===== config.mk =====
export PLATFORM = ihp-sg13g2
export DESIGN_NAME = pipe_hazard_ctrl
export DESIGN_NICKNAME = d
export VERILOG_FILES = /design/src/rtl/pipe_pkg.sv /design/src/rtl/pipe_hazard_ctrl_sb_match.sv /design/src/rtl/pipe_hazard_ctrl.sv
export SDC_FILE = /design/constraint.sdc
export NUM_CORES = 1
export LEC_CHECK = 0
export ABC_AREA = 1
export BUFFER_PORTS_ARGS = -buffer_cell sg13g2_buf_2
export CAP_MARGIN = 20
export CORE_MARGIN = 20
export CORE_UTILIZATION = 37
export DETAILED_ROUTE_END_ITERATION = 12
export PLACE_DENSITY = 0.59
export SYNTH_ARGS = -nofsm -noshare
export SYNTH_HDL_FRONTEND = slang
export SYNTH_SLANG_ARGS = --single-unit
export TNS_END_PERCENT = 20

===== constraint.sdc =====
create_clock -name clk -period 2.2 [get_ports clk]
set_input_delay 0.11 -clock clk [delete_from_list [all_inputs] [get_ports clk]]
set_output_delay 0.11 -clock clk [all_outputs]
set_load 0.005 [all_outputs]

===== src/rtl/pipe_pkg.sv =====
// Shared types for the pipeline hazard controller: scoreboard entry layout and
// the interrupt-entry sequencer states.
package pipe_pkg;

  // Scoreboard entries store indices at a fixed maximum width; narrower
  // register files are zero-extended on the way in.
  localparam int RIW_MAX     = 8;
  localparam int RIW_DEFAULT = 4;

  typedef struct packed {
    logic               valid;
    logic               wrtEn;
    logic [RIW_MAX-1:0] idx;
    logic               isLoad;
  } sb_entry_t;

  typedef enum logic [1:0] {
    IDLE  = 2'd0,
    DRAIN = 2'd1,
    ACK   = 2'd2
  } hz_state_t;

endpackage


===== src/rtl/pipe_hazard_ctrl_sb_match.sv =====
// sb_match: compares one decode source operand against every scoreboard stage,
// yielding the hit vector, the youngest (lowest-stage) hit and a load-use flag.
module sb_match
  import pipe_pkg::*;
#(
  parameter int DEPTH = 3
) (
  input  sb_entry_t [DEPTH-1:0] entries,
  input  logic [RIW_MAX-1:0]    srcIdx,
  input  logic                  srcUsed,
  output logic [DEPTH-1:0]      hit,
  output logic [DEPTH-1:0]      youngest,
  output logic                  loadUse
);

  logic [DEPTH-1:0] isLoadVec;

  generate
    for (genvar gi = 0; gi < DEPTH; gi++) begin : gStage
      assign hit[gi] = srcUsed & entries[gi].valid & entries[gi].wrtEn &
                       (entries[gi].idx == srcIdx);
      assign isLoadVec[gi] = entries[gi].isLoad;
    end
  endgenerate

  // Isolate the lowest set bit: stage 0 is the most recently issued writer.
  assign youngest = hit & (~hit + DEPTH'(1));

  // Only a load still in stage 0 cannot be forwarded in time.
  assign loadUse = |(youngest & isLoadVec & DEPTH'(1));

endmodule


===== src/rtl/pipe_hazard_ctrl.sv =====
// In-order pipeline controller: RAW interlock/forward select, redirect flush and
// interrupt drain/ack sequencing. Define PIPE_FORWARD_EN to enable forwarding.
module pipe_hazard_ctrl
  import pipe_pkg::*;
#(
  parameter int REG_INDEX_BIT_WIDTH = RIW_DEFAULT,
  parameter int DEPTH               = 3,
  parameter int NUM_READ_PORTS      = 2
) (
  input  logic                                       clk,
  input  logic                                       reset,
  input  logic                                       idValid,
  input  logic [NUM_READ_PORTS*REG_INDEX_BIT_WIDTH-1:0] idRdIndex,
  input  logic [NUM_READ_PORTS-1:0]                  idRdUsed,
  input  logic                                       idWrtEn,
  input  logic [REG_INDEX_BIT_WIDTH-1:0]             idWrtIndex,
  input  logic                                       idIsLoad,
  input  logic                                       redirect,
  input  logic                                       intReq,
  output logic                                       stall,
  output logic                                       issue,
  output logic                                       flush,
  output logic                                       intAck,
  output logic                                       wbWrtEn,
  output logic [REG_INDEX_BIT_WIDTH-1:0]             wbWrtIndex,
  output logic                                       busy,
  output logic [NUM_READ_PORTS*DEPTH-1:0]            fwdStage
);

  localparam int RIW = REG_INDEX_BIT_WIDTH;

  sb_entry_t [DEPTH-1:0]           entryReg;
  sb_entry_t                       newEntry;
  hz_state_t                       stateReg;
  hz_state_t                       stateNext;
  logic [DEPTH-1:0]                validVec;
  logic [NUM_READ_PORTS-1:0]       hitAny;
  logic [NUM_READ_PORTS-1:0]       loadUseAll;
  logic [NUM_READ_PORTS*DEPTH-1:0] youngestAll;
  logic                            hazard;

  generate
    for (genvar gi = 0; gi < DEPTH; gi++) begin : gValid
      assign validVec[gi] = entryReg[gi].valid;
    end

    for (genvar gi = 0; gi < NUM_READ_PORTS; gi++) begin : gPort
      logic [DEPTH-1:0] hitVec;
      sb_match #(.DEPTH(DEPTH)) uMatch (
        .entries  (entryReg),
        .srcIdx   (RIW_MAX'(idRdIndex[gi*RIW +: RIW])),
        .srcUsed  (idRdUsed[gi]),
        .hit      (hitVec),
        .youngest (youngestAll[gi*DEPTH +: DEPTH]),
        .loadUse  (loadUseAll[gi])
      );
      assign hitAny[gi] = |hitVec;
    end
  endgenerate

`ifdef PIPE_FORWARD_EN
  logic unusedHit;
  assign unusedHit = ^hitAny;
  assign hazard    = |loadUseAll;
  assign fwdStage  = youngestAll;
`else
  logic unusedFwd;
  assign unusedFwd = ^{youngestAll, loadUseAll};
  assign hazard    = |hitAny;
  assign fwdStage  = '0;
`endif

  assign busy    = |validVec;
  assign stall   = (idValid & hazard) | (stateReg != IDLE);
  assign flush   = redirect | (stateReg == ACK);
  assign issue   = idValid & ~stall & ~flush;
  assign intAck  = (stateReg == ACK);
  assign wbWrtEn    = entryReg[DEPTH-1].valid & entryReg[DEPTH-1].wrtEn;
  assign wbWrtIndex = entryReg[DEPTH-1].idx[RIW-1:0];

  always_comb begin
    newEntry        = '0;
    newEntry.valid  = issue;
    newEntry.wrtEn  = issue & idWrtEn;
    newEntry.idx    = issue ? RIW_MAX'(idWrtIndex) : '0;
    newEntry.isLoad = issue & idIsLoad;
  end

  // A redirect in the same cycle as intReq wins; the request is re-sampled later.
  always_comb begin
    stateNext = stateReg;
    case (stateReg)
      IDLE:    if (intReq && !redirect) stateNext = DRAIN;
      DRAIN:   if (!busy) stateNext = ACK;
      ACK:     stateNext = IDLE;
      default: stateNext = IDLE;
    endcase
  end

  always_ff @(posedge clk or negedge reset) begin
    if (!reset) begin
      entryReg <= '0;
      stateReg <= IDLE;
    end else begin
      stateReg <= stateNext;
      entryReg[0] <= newEntry;
      entryReg[DEPTH-1:1] <= entryReg[DEPTH-2:0];
    end
  end

endmodule

; Yosys cells after proc, flatten, opt, wreduce, memory -nomap -nowiden
; Cells that the tools add are included.
[classes]
bitwise = 27
n_eq_ne = 10
n_reduce_logical = 7
n_mux = 4
[ops]
columns = operator, count
row1 = $eq 4x4->1, 6
row2 = $and 1x1->1, 23
row3 = $reduce_or 6->1, 1
row4 = $mux 2, 2
row5 = $mux 4, 1
row6 = $ne 2x2->1 const B, 2
row7 = $pmux 2 s2, 1
row8 = $reduce_or 3->1, 1
row9 = $eq 2x1->1 const B, 1
row10 = $eq 2x2->1 const B, 1
row11 = $logic_not 2->1, 1
row12 = $not 1->1, 2
row13 = $or 1x1->1, 2
row14 = $reduce_and 2->1, 1
row15 = $reduce_bool 2->1, 1
row16 = $logic_and 1x1->1, 1
row17 = $logic_not 1->1, 1
[totals]
inputBits = 21
register_bits = 20
elab_cells = 58

; Depth between registers and ports, before layout
[depth]
depth_word = 10
depth_mapped = 11
ltp_nobuf = 11

; Cells and area by module
; Synthesis repeated with hierarchy kept, for this count alone.
[unflattened]
hier_cells = 240
hier_area_um2 = 3030.0
[by_module_without_submodules]
columns = mod, seq_area_each_um2, cells_per_inst, n_inst, area_each_um2
row1 = sb_match, 0.0, 89, 2, 785.6
row2 = pipe_hazard_ctrl, 1126.7, 62, 1, 1458.8

; Worst setup path before layout
; No wires, ideal clock.
[synth_path]
kind = reg2reg
startpoint = register entryReg (netlist bit wbWrtIndex[1])
endpoint = register entryReg[10] (netlist name)
slack_ns = 1.289
setup_time_ns = 0.129
arrival_time_ns = 0.783
stages_incl_launch_ff = 11
t_required_ns = 2.071
path_cell_list = dfrbpq_1 > xnor2_1 > nand2_1 > nor2_1 > nand2_1 > nand3_1 > nand2_1 > nand2_2 > nand2_2 > nand3_1 > inv_1
[synth_between]
elab_chain_cells = 8
[synth_rtl]
columns = item, line
row1 = start: declaration, pipe_hazard_ctrl.sv:32  ; sb_entry_t [DEPTH-1:0] entryReg;
row2 = start signal: indexed assignment, pipe_hazard_ctrl.sv:107  ; entryReg[DEPTH-1:1] <= entryReg[DEPTH-2:0];
row3 = $eq 4x4->1, pipe_hazard_ctrl_sb_match.sv:21  ; (entries[gi].idx == srcIdx);
row4 = $and 1x1->1, pipe_hazard_ctrl_sb_match.sv:20  ; assign hit[gi] = srcUsed & entries[gi].valid & entries[gi].wrtEn &
row5 = $reduce_or 6->1 (*), pipe_hazard_ctrl.sv:69  ; assign hazard = |hitAny;
row6 = $and 1x1->1 (*), pipe_hazard_ctrl.sv:74  ; assign stall = (idValid & hazard) | (stateReg != IDLE);
row7 = $or 1x1->1 (*), pipe_hazard_ctrl.sv:74
row8 = $not 1->1 (*), pipe_hazard_ctrl.sv:76  ; assign issue = idValid & ~stall & ~flush;
row9 = $and 1x1->1 (*) (2 in series), pipe_hazard_ctrl.sv:76
row10 = named net issue, pipe_hazard_ctrl.sv:21  ; output logic issue,
; The timed path passes the listed nets; every way through them passes the cells marked *.
; A chain may end at the register's enable or synchronous reset.

; Final worst setup path
[layout_path]
startpoint = register entryReg (netlist bit wbWrtIndex[2])
endpoint = output issue
[layout_between]
elab_chain_cells = 8
[layout_rtl]
columns = item, line
row1 = $eq 4x4->1, pipe_hazard_ctrl_sb_match.sv:21
row2 = $and 1x1->1, pipe_hazard_ctrl_sb_match.sv:20
row3 = $reduce_or 6->1 (*), pipe_hazard_ctrl.sv:69
row4 = $and 1x1->1 (*), pipe_hazard_ctrl.sv:74
row5 = $or 1x1->1 (*), pipe_hazard_ctrl.sv:74
row6 = $not 1->1 (*), pipe_hazard_ctrl.sv:76
row7 = $and 1x1->1 (*) (2 in series), pipe_hazard_ctrl.sv:76
row8 = end: declaration, pipe_hazard_ctrl.sv:21
; Mark *: on every way between the ends. The rest lies on a longest branch, timed or not.

==> flow_metrics.tcl <==
set metrics [dict create \
    antenna_found_initial 0 \
    portBuffers 29 \
    path_delay_family "simple AND/OR/NAND/NOR gates" \
    drt_iter0_markers 36 \
    layout.cells.non_filler 153 \
    cp_slowest_cell "dfrbpq_1" \
    grtUsageTotal_pct 3.99 \
    path_cells "xor2_1 > nor2_1 > nand2_1 > nand3_1 > nand2_1 > nand2_2 > nand2_2 > nand3_1 > inv_1 > buf_2" \
    fillers 287 \
    p_sw_share_pct 19.0 \
    route.detailed.drc 0 \
    initial_core_util_pct 39.2 \
    synth_area_leaders "dfrbpq_1 52%, nand2_1 6.5%, xnor2_1 6.1%, xor2_1 6.1%, nor2_1 5.8%" \
    synth.cell_area_mm2 0.00189 \
    wl_per_cell_um 21.7 \
    yosysWarnings 1 \
    area_growth_pct 16.6 \
    ff2ff_setup_slack_ns 1.05 \
    clkPwrFrac_pct 18.1 \
    final_core_utilization_pct 45.6 \
    cts_sinks 20 \
    max_stage_delay_ns 0.21 \
    grt_pass1_wl_mm 5.21 \
    critPathMaxFanout 6 \
    holdBufCountCts 0 \
    skew_ns 0.00251 \
    synthTopCellsByCount "20 x dfrbpq_1, 17 x nand2_1, 15 x nor2_1, 10 x buf_1, 9 x nor2b_1" \
    place_congestion 0.550 \
    placed_cell_area_mm2 0.00213 \
    synth_most_common_cell "dfrbpq_1" \
    max_freq_mhz 732 \
    grt_overflow_total 0 \
    fp.dieArea_mm2 0.0124 \
    drv_cap 0 \
    ys.flop_type "dfrbpq_1" \
    grt_pass1_vias 823 \
    vias 790 \
    grt_max_degree 9 \
    coreArea_mm2 0.00483 \
    slew_viol_final 0 \
    criticalPathCategory "register to output port" \
    clock_latency_ns 0.19 \
    drive_gt1_share_pct 27.5 \
    die_w_um 112 \
    p_leak_nw 176 \
    ys_seq_elements 20 \
    dp_hpwl_mm 2.84 \
    p_seq_share_pct 66.9 \
    layout_setup_ws_ns 0.834 \
    tns_ns 0 \
    antenna_left 0 \
    hold_viol 0 \
    pwr-share-comb_pct 15.0 \
    io-pin-count 37 \
    cts_root_buf "buf_4" \
    switching_power_mw 0.167 \
    drv_fanout 0 \
    crit_buf_inv 2 \
    taps 0 \
    path_clk_slew_ns 0.04 \
    period_share_pct 62.1 \
    numCtsBuffers 5 \
    worst_ep_required_time_ns 2.09 \
    setup_viol 0 \
    vias_per_cell 5.16 \
    cts_tree "built" \
    cts_resized 0 \
    min_path_type "input port to register" \
    placementRows 18 \
    cp.arrival_ns 1.26 \
    netlist.area_leader.share_pct 51.8 \
    status "completed" \
    synth_top_cell_by_area "dfrbpq_1" \
    tightestPinTransition_ns 0.232 \
    post-cts-setup-buffers 0 \
    netlist_instances 122 \
    maxSlewHeadroom_pct 90.8 \
    fin_area_mm2 0.00221 \
    dp_slack_ns 1.01 \
    ys_types 17 \
    ys_seq_area_share_pct 51.8 \
    antenna_cells 0 \
    place_inst 148 \
    power_density_mw_per_mm2 397 \
    endpoint_kind "output port" \
    layout_min_cycle_time_ns 1.37 \
    syn_avg_cell_area_um2 15.5 \
    die-height_um 112 \
    firstDrtPassIters 4 \
    htree_levels 2 \
    ir_drop_uv 3070 \
    nNetsFinal 176 \
    clk_path_buf_depth 2 \
    rsz0062_at_grt "false" \
    totalWireLength_mm 3.32 \
    startpoint_type "register" \
    intPower_mw 0.710 \
]
-- placed cells by master, fill, tap and decap left out, drive strengths merged --
| master | count |
|---|---|
| dfrbpq | 20 |
| o21ai | 3 |
| tielo | 6 |
| buf | 36 |
| or3 | 1 |
| nand2b | 3 |
| nor2 | 15 |
| inv | 11 |
| a21oi | 1 |
| xnor2 | 8 |
| nand3 | 8 |
| nor2b | 9 |
| xor2 | 8 |
| nand2 | 20 |
| nor3 | 4 |
-- registers in the layout (all words and copies together) (netlist names) --
register / count
entryReg: 14
stateReg: 2
wbWrtIndex: 4
-- cells by family after synthesis --
logic type,after synthesis,share of synthesized area (%)
other cells,1,0.384
xor+xnor,16,12.3
simple gates,60,26.2
compound gates,4,1.92
buf+inv,21,7.48
flops,20,51.8
-- worst paths after layout --
kind                               start           end  cells past startpoint
max in group asynchronous          reset   entryReg[3]                      2
hold / removal             idWrtIndex[3]   entryReg[4]                      2
min in group asynchronous          reset   stateReg[0]                      1
setup / recovery           wbWrtIndex[2]         issue                     10
hold reg to reg              entryReg[9]  entryReg[20]                      0
setup reg to reg           wbWrtIndex[2]   entryReg[1]                      9
-- power by group through the flow --
stage,Sequential [mW],Combinational (mW),Clock (mW)
floorplan,0.585,0.0760,0
global placement,0.591,0.129,0
detailed placement,0.592,0.133,0
CTS,0.587,0.133,0.162
global route,0.591,0.147,0.173
finish,0.586,0.132,0.159
-- stage by stage --
stage / hold WS [ns] / total power, mW
finish: 0.0702 / 0.877
global route: 0.0602 / 0.911
CTS: 0.0666 / 0.882
detailed placement: 0.198 / 0.725
global placement: 0.196 / 0.719
floorplan: 0.193 / 0.661
-- final cells by class --
class                   count  area (µm²)  share of cell area (%)
multi-input cells          80         764                    34.6
inverters                  11        68.9                    3.13
clock buffers               5        72.6                    3.29
repair buffers             31         278                    12.6
tie cells                   6        43.5                    1.97
flip-flops and latches     20         980                    44.4
-- layer usage --
metal	track usage, %	part of all wire (%)	up-vias	routed length [µm]
Metal1	-	-	444	-
Metal2	8.68	45	334	1490
Metal3	7.39	54	12	1790
Metal4	0	1.2	0	39
Metal5	0	0	-	0
Power figures use the tool's default switching activity.
